[config.mk]
export PLATFORM = asap7
export DESIGN_NAME = controlador_interrupciones_flat
export DESIGN_NICKNAME = d
export VERILOG_FILES = /design/src/rtl/controlador_interrupciones_if.sv /design/src/rtl/controlador_interrupciones.sv /design/src/flat_wrapper.sv
export SDC_FILE = /design/constraint.sdc
export NUM_CORES = 1
export LEC_CHECK = 0
export ABC_CLOCK_PERIOD_IN_PS = 150
export BUFFER_PORTS_ARGS = -buffer_cell BUFx2_ASAP7_75t_R
export CORE_MARGIN = 0.5
export CORE_UTILIZATION = 48
export CORNER = BC
export CTS_CLUSTER_SIZE = 40
export DETAILED_ROUTE_END_ITERATION = 7
export HOLD_SLACK_MARGIN = 8.0
export PLACE_DENSITY = 0.78
export SYNTH_ARGS = -nofsm -noshare
export SYNTH_HDL_FRONTEND = slang
export SYNTH_SLANG_ARGS = --single-unit
[constraint.sdc]
# times in ps, capacitances in fF
create_clock -name clk -period 150 [get_ports clk]
set_clock_uncertainty 20 [all_clocks]
set_input_delay 7.5 -clock clk [delete_from_list [all_inputs] [get_ports clk]]
set_output_delay 7.5 -clock clk [all_outputs]
set_load 5 [all_outputs]
[src/rtl/controlador_interrupciones_if.sv]
// Request/acknowledge bundle between the interrupt controller and the CPU.
// The master side drives the raw request lines, mask, ack and eoi. The controller is the slave side.
interface controlador_interrupciones_if #(parameter int N_IR = 4);
   logic [N_IR-1:0] ir_in;
   logic [N_IR-1:0] mask;
   logic            ack;
   logic            eoi;
   logic            irq;
   logic [2:0]      ir_vector;
   logic [N_IR-1:0] pending;
   logic            in_service;

   modport master (
      output ir_in, mask, ack, eoi,
      input  irq, ir_vector, pending, in_service
   );

   modport slave (
      input  ir_in, mask, ack, eoi,
      output irq, ir_vector, pending, in_service
   );
endinterface

[src/rtl/controlador_interrupciones.sv]
// Non-nesting interrupt controller: sync + edge detect, pending latch, fixed priority (index 0 highest).
// An input edge becomes pending 3 edges after the input rises and raises irq 1 edge later; ack/eoi sequence the service.
module controlador_interrupciones #(
   parameter int N_IR = 4
) (
   input  logic                         clk,
   input  logic                         reset,
   controlador_interrupciones_if.slave  bus
);
   typedef enum logic [1:0] {IDLE, REQ, SERVICE} state_t;

   state_t          r_state;
   logic [N_IR-1:0] r_q1;
   logic [N_IR-1:0] r_q2;
   logic [N_IR-1:0] r_prv;
   logic [N_IR-1:0] r_pending;
   logic            r_irq;
   logic            r_in_service;
   logic [2:0]      r_vec;

   logic [N_IR-1:0] w_rise;
   logic [N_IR-1:0] w_cand;
   logic [N_IR-1:0] w_clr;
   logic [2:0]      w_win;

   assign w_rise = r_q2 & ~r_prv;
   assign w_cand = r_pending & bus.mask;

   always_comb begin
      w_win = 3'd0;
      w_clr = '0;
      // Scanning downwards lets the lowest-index candidate overwrite the others.
      for (int i = N_IR - 1; i >= 0; i--) begin
         if (w_cand[i]) w_win = 3'(i + 1);
      end
      for (int i = 0; i < N_IR; i++) begin
         if (r_state == REQ && bus.ack && r_vec == 3'(i + 1)) w_clr[i] = 1'b1;
      end
   end

   always_ff @(posedge clk or posedge reset) begin
      if (reset) begin
         r_q1      <= '0;
         r_q2      <= '0;
         r_prv     <= '0;
         r_pending <= '0;
      end else begin
         r_q1      <= bus.ir_in;
         r_q2      <= r_q1;
         r_prv     <= r_q2;
         r_pending <= w_rise | (r_pending & ~w_clr);
      end
   end

   always_ff @(posedge clk or posedge reset) begin
      if (reset) begin
         r_state      <= IDLE;
         r_irq        <= 1'b0;
         r_vec        <= 3'd0;
         r_in_service <= 1'b0;
      end else begin
         case (r_state)
            IDLE: begin
               if (w_win != 3'd0) begin
                  r_state <= REQ;
                  r_irq   <= 1'b1;
                  r_vec   <= w_win;
               end
            end
            REQ: begin
               // The latched vector is held until ack, whatever mask or new arrivals do.
               if (bus.ack) begin
                  r_state      <= SERVICE;
                  r_irq        <= 1'b0;
                  r_in_service <= 1'b1;
               end
            end
            SERVICE: begin
               if (bus.eoi) begin
                  r_state      <= IDLE;
                  r_in_service <= 1'b0;
                  r_vec        <= 3'd0;
               end
            end
            default: begin
               r_state      <= IDLE;
               r_irq        <= 1'b0;
               r_vec        <= 3'd0;
               r_in_service <= 1'b0;
            end
         endcase
      end
   end

   assign bus.irq        = r_irq;
   assign bus.ir_vector  = r_vec;
   assign bus.pending    = r_pending;
   assign bus.in_service = r_in_service;
endmodule

[src/flat_wrapper.sv]
// flat-port wrapper written by rule: the top's interface ports become plain ports
module controlador_interrupciones_flat 
#(
   parameter int N_IR = 4
)
  (clk, reset, bus_ir_in, bus_mask, bus_ack, bus_eoi, bus_irq, bus_ir_vector, bus_pending, bus_in_service);
  controlador_interrupciones_if #(.N_IR(N_IR)) bus_i ();
  input  logic clk;
  input  logic reset;
  input wire logic [$bits(bus_i.ir_in)-1:0] bus_ir_in;
  input wire logic [$bits(bus_i.mask)-1:0] bus_mask;
  input wire logic [$bits(bus_i.ack)-1:0] bus_ack;
  input wire logic [$bits(bus_i.eoi)-1:0] bus_eoi;
  output wire logic [$bits(bus_i.irq)-1:0] bus_irq;
  output wire logic [$bits(bus_i.ir_vector)-1:0] bus_ir_vector;
  output wire logic [$bits(bus_i.pending)-1:0] bus_pending;
  output wire logic [$bits(bus_i.in_service)-1:0] bus_in_service;
  assign bus_i.ir_in = bus_ir_in;
  assign bus_i.mask = bus_mask;
  assign bus_i.ack = bus_ack;
  assign bus_i.eoi = bus_eoi;
  assign bus_irq = bus_i.irq;
  assign bus_ir_vector = bus_i.ir_vector;
  assign bus_pending = bus_i.pending;
  assign bus_in_service = bus_i.in_service;
  controlador_interrupciones #(.N_IR(N_IR)) u_core (.clk(clk), .reset(reset), .bus(bus_i));
endmodule
==> key figures, run 1 <==
Outcome
  • Outcome: finished with violations
  • Failing checks: negative setup slack

Floorplan
  • Starting Density: 0.511
  • Core area: 27.1 sq um
  • DIE AREA: 40.6 sq um
  • Number of cell rows: 19
  • DIE WIDTH: 6.37 microns
  • Die Ht: 6.37 microns
  • Io pins: 21

Place
  • DPL Wire Length: 177 microns
  • Placement Cell Area: 18.2 sq um
  • Placed Cells: 173
  • Port Buffers: 20
  • RD Place Congestion: 0.507

Detailed routing
  • DRT iter0 DRCs: 15
  • Routed Antenna Nets: 0
  • Wirelength per Cell: 1.52 microns
  • Routed wire length: 353 microns
  • Vias/cell: 5.44
  • TritonRoute pass-1 iters: 2
  • Routed vias: 1267
  • M4 WL: 38 microns
  • M2 WL: 108 microns
  • # DRC: 0
  • DR WL M3: 198 microns

Critical path
  • Worst path slowest cell: DFFASRHQNx1
  • Reg2Reg Depth: 4
  • Flop2flop setup slack: -19 ps
  • Worst Path Required: 156 ps
  • Worst setup path endpoint: u_core.bus.ir_vector[0]
  • Endpoint class of the critical path: register
  • Crit path DAT: 175 ps
  • CP startpoint kind: register
  • CP Launch Point: u_core.r_state[1]
  • Cell chain of the critical path: AND2x4 > OA21x2 > AND3x1 > AO221x2
  • Worst Setup Path Type: reg2reg
  • Worst reg2reg endpoint: u_core.bus.ir_vector[0]
  • R2r startpoint: u_core.r_state[1]
  • CP Max Fanout: 4
  • Crit-path max cell delay: 55 ps

Clock tree
  • TritonCTS clock tree: done
  • CTS max path bufs: 2
  • CTS sink cnt: 23
  • Htree depth: 1
  • Worst-Skew Late Latency: 36 ps
  • Clock slew at reported path FFs: 29 ps
  • Total CTS buffers: 3
  • Root Buffer: BUFx2

Synth
  • Post-Syn Instances: 84
  • Mean Syn Cell Area: 0.165 sq um
  • Synthesized area: 13.9 sq um
  • Register bit total from synthesis: 23
  • Yosys warning count: 1
  • Seq/Total Area, Yosys: 0.629
  • Netlist cell types: 24

Pwr
  • Internal: 0.617 mW
  • Tot Pwr: 0.968 mW
  • Clk network pwr share: 0.150
  • Logic pwr share: 0.531
  • Sequential share of power: 0.319
  • Sw Share: 0.363
  • Maximum vdd drop: 17.8 mV
  • PwrDens: 41000 nW/um^2
  • P_leak: 12.6 nW
  • Switch Pwr: 0.352 mW

Global routing
  • Tot GR Track Use: 0.104
  • First-pass GRT wire length: 526 microns
  • Largest net degree at the start of global routing: 14
  • Vias in the first global route: 1203
  • Gr ovfl total: 0

Flow run
  • Max-cap violations: 0

Timing
  • Worst relative slew slack: 0.889
  • Worst slew pin tran: 35.5 ps
  • Min cycle time layout: 169 ps
  • Hold slack: 8.64 ps
  • Worst setup margin: -18.6 ps
  • Setup Viol. Count Final: 14
  • RSZ-0062 raised after global routing: true
  • Slew Limit Fails: 0
  • Fin. Hold Viols: 0
  • Tcrit/Tclk final: 1.12
  • Fmax: 5.93 GHz

Final layout
  • Commonest non-fill, non-tap cell in the layout: BUFx2
  • Final Cell Area: 23.6 sq um
  • Nets: 208
  • Non-Filler Instances: 233
  • Most frequent cells in the layout: BUFx2 (63), DFFASRHQNx1 (23), TIEHIx1 (23)
  • Antenna diodes: 0
  • P&R area growth vs syn: 70.4%
  • Final Core Density: 0.871
  • Share of layout cells above drive strength 1: 0.559
  • FILL cells: 106

Worst hold path
  • Min-delay worst type: in2reg
## metrics by stage
stage               setup TNS [ps]  setup WS, ps
detailed placement           -58.5         -13.2
finish                        -120         -18.6
global route                  -150         -22.5
floorplan                    -63.2         -18.6
global placement             -42.3         -9.01
CTS                          -84.0         -17.1
## flip-flops by register name (all words and copies together) (netlist names)
| name | flops |
|---|---|
| u_core.r_prv | 4 |
| u_core.r_state | 2 |
| u_core.r_q2 | 4 |
| u_core.bus.ir_vector | 3 |
| u_core.bus.irq | 1 |
| u_core.bus.pending | 4 |
| u_core.bus.in_service | 1 |
| u_core.r_q1 | 4 |
## power by group through the flow
| stage | clock [mW] | combinational [mW] | sequential, mW |
|---|---|---|---|
| after floorplan | 0 | 0.253 | 0.323 |
| after global placement | 0 | 0.365 | 0.315 |
| after detailed placement | 0 | 0.370 | 0.317 |
| after CTS | 0.143 | 0.457 | 0.306 |
| after global routing | 0.151 | 0.528 | 0.311 |
| final | 0.145 | 0.514 | 0.309 |
## what timing repair did
item | 4_1_cts | 5_1_grt
endpoints found under the setup margin | 15 | 17
pin swaps | 8 | 5
hold buffers | 45 | 0
hold endpoints to repair | 38 | 0
setup buffers | 8 | 3
resized for setup | 8 | 14
## how the worst min path moves through the flow
stage | cells after the start | start | end | slack (ps)
2_1_floorplan | 0 | bus_ir_in[0] | u_core.r_q1[0] | -22
3_3_place_gp | 1 | bus_ir_in[1] | u_core.r_q1[1] | -11
3_5_place_dp | 1 | bus_ir_in[0] | u_core.r_q1[0] | -11
4_1_cts | 7 | reset | u_core.r_prv[0] | 9
5_1_grt | 7 | bus_eoi | u_core.bus.ir_vector[2] | 9
6_report | 7 | bus_eoi | u_core.bus.ir_vector[2] | 9
## Yosys cell counts
| library cell | count | area share |
|---|---|---|
| NAND2x2 | 1 | 0.011 |
| AND4x1 | 3 | 0.022 |
| OA211x2 | 1 | 0.0084 |
| INVx2 | 2 | 0.0084 |
| OR2x2 | 1 | 0.0063 |
| AO221x2 | 2 | 0.023 |
| OA21x2 | 3 | 0.022 |
| OAI22x1 | 3 | 0.032 |
| AO21x1 | 3 | 0.019 |
| NAND2x1 | 2 | 0.013 |
| TIEHIx1 | 1 | 0.0032 |
| AND3x1 | 3 | 0.019 |
| AND2x4 | 1 | 0.011 |
| AND3x2 | 1 | 0.0074 |
| AO22x1 | 2 | 0.019 |
| AOI211x1 | 1 | 0.013 |
| AOI22x1 | 1 | 0.011 |
| DFFASRHQNx1 | 23 | 0.63 |
| NAND3x1 | 1 | 0.012 |
| INVx1 | 24 | 0.076 |
| AND2x2 | 1 | 0.0063 |
| AO32x1 | 2 | 0.017 |
| AOI21x1 | 1 | 0.0084 |
| OR3x1 | 1 | 0.0063 |
## cell type report
| class | count | area (sq um) | share of cell area |
|---|---|---|---|
| Tie cell | 23 | 1.01 | 0.0426 |
| Timing Repair Buffer | 85 | 7.00 | 0.296 |
| Tap cell | 38 | 1.11 | 0.0469 |
| Clock buffer | 4 | 0.452 | 0.0191 |
| Sequential cell | 23 | 8.72 | 0.369 |
| Inverter | 26 | 1.22 | 0.0518 |
| Multi-Input combinational cell | 34 | 4.13 | 0.175 |
## per-layer routing
metal  vias to the layer above  global-route usage
M4                          16              0.0225
M1                         470                   -
M2                         671               0.211
M3                         108               0.237
M6                           0                   0
M7                           -                   0
M5                           2              0.0389
## kinds of logic (layout without fill, tap and decap cells)
logic type	after synthesis	count (layout)	share of synthesized area
flip-flops	23	23	0.629
AO/OA/AOI/OAI	19	19	0.171
other	1	23	0.00315
AND/OR/NAND/NOR	15	15	0.113
buffers and inverters	26	115	0.0841
## critical path: cells and delay by family, from the launching register on
family          cells  cell delay [ps]
simple gates        2               39
flops               1               55
compound gates      2               44
Note: power is estimated with default switching activity, not from simulation.
==> run 2, diff against run 1 <==
- ABC_CLOCK_PERIOD_IN_PS: 150 -> 205
- CORE_UTILIZATION: 48 -> 55
- PLACE_DENSITY: 0.78 -> 0.83
- clock period: 150 -> 205 ps (I/O delays scaled with it)
==> run 2 against run 1 <==
Effect of this change: the flow now finishes without violations; first-iteration DRC count rose to 2.9 times the previous value; maximum frequency decreased by 13%; worst setup slack better by 30 ps; global-route usage is 2.2 points higher; clock power fell by 47%; sequential power decreased by 23%; total power shrank 38%; die area down 11%; wire length fell by 5.9%; critical path type unchanged; largest power group unchanged.
==> key figures, run 2 (synthesis results as in run 1) <==
Critical path
  • Reg2Reg Depth: 5
  • Crit path DAT: 201 ps
  • CP startpoint kind: register
  • Endpoint class of the critical path: register
  • Worst Path Required: 212 ps
  • Worst Setup Path Type: reg2reg
  • CP Max Fanout: 8

Clock tree
  • Total CTS buffers: 3
  • Root Buffer: BUFx2
  • Htree depth: 1
  • Clock slew at reported path FFs: 28 ps
  • TritonCTS clock tree: done
  • CTS max path bufs: 2
  • Worst-Skew Late Latency: 36 ps
  • Hold-fix buffers, CTS: 45
  • Setup Buffers After CTS: 0
  • PostCTS Resize Cnt: 0
  • CTS sink cnt: 23

Global routing
  • First-pass GRT wire length: 536 microns
  • Largest net degree at the start of global routing: 24
  • Vias in the first global route: 1137
  • Gr ovfl total: 0
  • Tot GR Track Use: 0.126

Worst hold path
  • Hold path cells: 6
  • Min-delay worst type: in2reg

Pwr
  • PwrDens: 28600 nW/um^2
  • Tot Pwr: 0.598 mW
  • Internal: 0.361 mW
  • Sw Share: 0.397
  • Switch Pwr: 0.237 mW
  • Sequential share of power: 0.399
  • Maximum vdd drop: 11.1 mV
  • Clk network pwr share: 0.129
  • P_leak: 9.40 nW
  • Logic pwr share: 0.473

Final layout
  • Nets: 188
  • Most frequent cells in the layout: BUFx2 (69), INVx1 (24), DFFASRHQNx1 (23), TIEHIx1 (23)
  • Commonest non-fill, non-tap cell in the layout: BUFx2
  • Share of layout cells above drive strength 1: 0.469
  • Final Cell Area: 20.9 sq um
  • Register area: 8.72 sq um
  • Final Core Density: 0.866
  • Non-Filler Instances: 211
  • Antenna diodes: 0
  • Area of the multi-input gates: 3.94 sq um
  • P&R area growth vs syn: 50.8%
  • FILL cells: 88

Detailed routing
  • Wirelength per Cell: 1.57 microns
  • Vias/cell: 5.70
  • DRT iter0 DRCs: 44
  • Routed Antenna Nets: 0
  • M4 WL: 46 microns
  • TritonRoute pass-1 iters: 2
  • Routed wire length: 332 microns
  • Routed vias: 1203
  • DR WL M3: 172 microns
  • # DRC: 0
  • M2 WL: 102 microns

Place
  • Setup WS pre-CTS: 30.7 ps
  • Port Buffers: 20
  • Placement Cell Area: 17.3 sq um
  • RD Place Congestion: 0.526
  • Placed Cells: 162
  • DPL Wire Length: 155 microns

Floorplan
  • Io pins: 21
  • DIE WIDTH: 6.02 microns
  • DIE AREA: 36.2 sq um
  • Number of cell rows: 18
  • Die Ht: 6.02 microns
  • Core area: 24.1 sq um
  • Starting Density: 0.574

Timing
  • Slew Limit Fails: 0
  • Worst setup margin: 10.9 ps
  • Final setup TNS: 0 ps
  • Setup Viol. Count Final: 0
  • Fmax: 5.15 GHz
  • Hold slack: 9.61 ps
  • Tcrit/Tclk final: 0.947
  • RSZ-0062 raised after global routing: false
  • Fin. Hold Viols: 0
  • Worst relative slew slack: 0.567
  • Min cycle time layout: 194 ps
  • Worst slew pin tran: 139 ps

Flow run
  • Max-cap violations: 0

Outcome
  • Outcome: finished clean
==> run 2: cell count changes in the layout (fill, tap and decap cells not counted), sizes merged <==
cell	previous run	this run
BUF	89	69
==> run 2: per-layer routing <==
| layer | vias up | GRT usage | part of all wire |
|---|---|---|---|
| M6 | 0 | 0 | 0 |
| M4 | 16 | 0.0363 | 0.14 |
| M3 | 121 | 0.258 | 0.52 |
| M7 | - | 0 | 0 |
| M1 | 430 | - | - |
| M2 | 636 | 0.286 | 0.31 |
| M5 | 0 | 0.0436 | 0.030 |
==> run 2: cell type report <==
cell class | count | area share
Clock buffer | 4 | 0.0139
Tap cell | 36 | 0.0502
Timing Repair Buffer | 65 | 0.227
Tie cell | 23 | 0.0481
Inverter | 26 | 0.0558
Multi-Input combinational cell | 34 | 0.188
Sequential cell | 23 | 0.417
==> run 2: power by group through the flow <==
stage / Sequential (mW) / Clock [mW] / Combinational [mW]
2_1_floorplan: 0.236 / 0 / 0.185
3_3_place_gp: 0.239 / 0 / 0.227
3_5_place_dp: 0.240 / 0 / 0.229
4_1_cts: 0.236 / 0.0751 / 0.273
5_1_grt: 0.240 / 0.0814 / 0.292
6_report: 0.238 / 0.0770 / 0.282
==> run 2: path summary, 6_finish.rpt <==
| path | slack [ps] | from | to |
|---|---|---|---|
| hold reg to reg | 11 | u_core.r_q1[1] | u_core.r_q2[1] |
| min in group asynchronous | 10 | reset | u_core.r_q2[0] |
| hold / removal | 10 | bus_ir_in[0] | u_core.r_q1[0] |
| setup reg to reg | 11 | u_core.r_state[1] | u_core.bus.ir_vector[0] |
| setup / recovery | 11 | u_core.r_state[1] | u_core.bus.ir_vector[0] |
| max in group asynchronous | 130 | reset | u_core.r_q1[3] |
==> run 2: worst max-delay path, cell delays in order (launching register included) <==
cell and delay, ps:
DFFASRHQNx1 63, AND2x4 21, OA21x2 21, AND3x1 22, AO221x2 24, BUFx2 13
==> run 3, diff against run 2 <==
- CAP_MARGIN: unset -> 15
- CORE_MARGIN: 0.5 -> 1.5
==> run 3 against run 2 <==
Effect of this change: worst setup slack got worse by 2.4 ps; flip-flop and latch count unchanged; cell count unchanged; critical endpoint unchanged; largest power group unchanged.
==> key figures, run 3 (synthesis results as in run 1) <==
Outcome
  • Outcome: finished clean

Global routing
  • First-pass GRT wire length: 552 microns
  • Tot GR Track Use: 0.0652
  • Largest net degree at the start of global routing: 24
  • Gr ovfl total: 0
  • Vias in the first global route: 1156

Detailed routing
  • Vias/cell: 5.66
  • TritonRoute pass-1 iters: 2
  • DRT iter0 DRCs: 63
  • Wirelength per Cell: 1.58 microns
  • Routed vias: 1194
  • M4 WL: 46 microns
  • Routed Antenna Nets: 0
  • M2 WL: 99 microns
  • # DRC: 0
  • Routed wire length: 333 microns
  • DR WL M3: 176 microns

Critical path
  • Worst Path Required: 211 ps
  • Worst Setup Path Type: reg2reg
  • CP startpoint kind: register
  • CP Max Fanout: 8
  • Crit path DAT: 202 ps
  • Endpoint class of the critical path: register

Timing
  • Fin. Hold Viols: 0
  • Min cycle time layout: 197 ps
  • Worst relative slew slack: 0.557
  • RSZ-0062 raised after global routing: false
  • Tcrit/Tclk final: 0.959
  • Setup Viol. Count Final: 0
  • Fmax: 5.09 GHz
  • Hold slack: 9.63 ps
  • Slew Limit Fails: 0
  • Worst slew pin tran: 142 ps
  • Final setup TNS: 0 ps

Worst hold path
  • Min-delay worst type: in2reg

Pwr
  • P_leak: 9.40 nW
  • Clk network pwr share: 0.127
  • Maximum vdd drop: 10.2 mV
  • PwrDens: 28400 nW/um^2
  • Switch Pwr: 0.234 mW
  • Sw Share: 0.394
  • Sequential share of power: 0.402
  • Logic pwr share: 0.471
  • Internal: 0.361 mW

Floorplan
  • Die Ht: 8.02 microns
  • DIE AREA: 64.3 sq um
  • Starting Density: 0.574
  • Number of cell rows: 18
  • DIE WIDTH: 8.02 microns
  • Io pins: 21
  • Core area: 24.1 sq um

Clock tree
  • Worst-Skew Late Latency: 35 ps
  • Setup Buffers After CTS: 0
  • Total CTS buffers: 3
  • TritonCTS clock tree: done
  • Root Buffer: BUFx2
  • CTS max path bufs: 2
  • CTS sink cnt: 23
  • PostCTS Resize Cnt: 0
  • Hold-fix buffers, CTS: 45
  • Htree depth: 1
  • Clock slew at reported path FFs: 27 ps

Place
  • DPL Wire Length: 196 microns
  • RD Place Congestion: 0.533
  • Port Buffers: 20

Final layout
  • Most frequent cells in the layout: BUFx2 (69), INVx1 (24), DFFASRHQNx1 (23), TIEHIx1 (23)
  • Nets: 188
  • Commonest non-fill, non-tap cell in the layout: BUFx2
  • Antenna diodes: 0
  • Share of layout cells above drive strength 1: 0.469
  • P&R area growth vs syn: 50.8%

Flow run
  • Max-cap violations: 0
run 3: layout make-up:
| type | instances | area [sq um] |
|---|---|---|
| Clock buffer | 4 | 0.292 |
| Tap cell | 36 | 1.05 |
| Inverter | 26 | 1.17 |
| Multi-Input combinational cell | 34 | 3.94 |
| Sequential cell | 23 | 8.72 |
| Fill cell | 68 | 3.24 |
| Timing Repair Buffer | 65 | 4.74 |
| Tie cell | 23 | 1.01 |
run 3: routing by layer:
metal  vias up  track usage  part of all wire
M7           -            0                 0
M6           0            0                 0
M5           0       0.0189             0.030
M4          13       0.0248              0.14
M3         113        0.139              0.53
M2         638        0.133              0.30
M1         430            -                 -
run 3: critical path, stage by stage (launching register included):
cell and delay, ps:
DFFASRHQNx1 63, AND2x4 21, OA21x2 21, AND3x1 23, AO221x2 24, BUFx2 13
run 3: power groups by stage:
stage	sequential, mW	clock (mW)	combinational [mW]
after floorplan	0.236	0	0.185
after global placement	0.239	0	0.229
after detailed placement	0.241	0	0.232
after CTS	0.237	0.0752	0.275
after global routing	0.241	0.0797	0.290
final	0.239	0.0754	0.280
run 3: final timing paths:
check                                     endpoint  slack, ps              start  cells after the start
max                        u_core.bus.ir_vector[0]          8  u_core.r_state[1]                      5
min                                 u_core.bus.irq         10            bus_ack                      6
max reg2reg                u_core.bus.ir_vector[0]          8  u_core.r_state[1]                      5
min reg2reg                         u_core.r_q2[3]         11     u_core.r_q1[3]                      1
max in group asynchronous  u_core.bus.ir_vector[1]        131              reset                      4
min in group asynchronous           u_core.r_q1[1]         10              reset                      4
run 3: through the flow:
stage          cell area (sq um)  total power, mW  worst slack, ps  instances  utilization
3_5_place_dp                17.3            0.473             29.0        162        0.718
5_1_grt                     20.9            0.612             7.88        211        0.866
2_1_floorplan               14.8            0.421             34.8        106            -
3_3_place_gp                17.3            0.468             33.1        162        0.718
4_1_cts                     20.9            0.587             15.2        211        0.866
6_report                    20.9            0.595             8.45        211        0.866
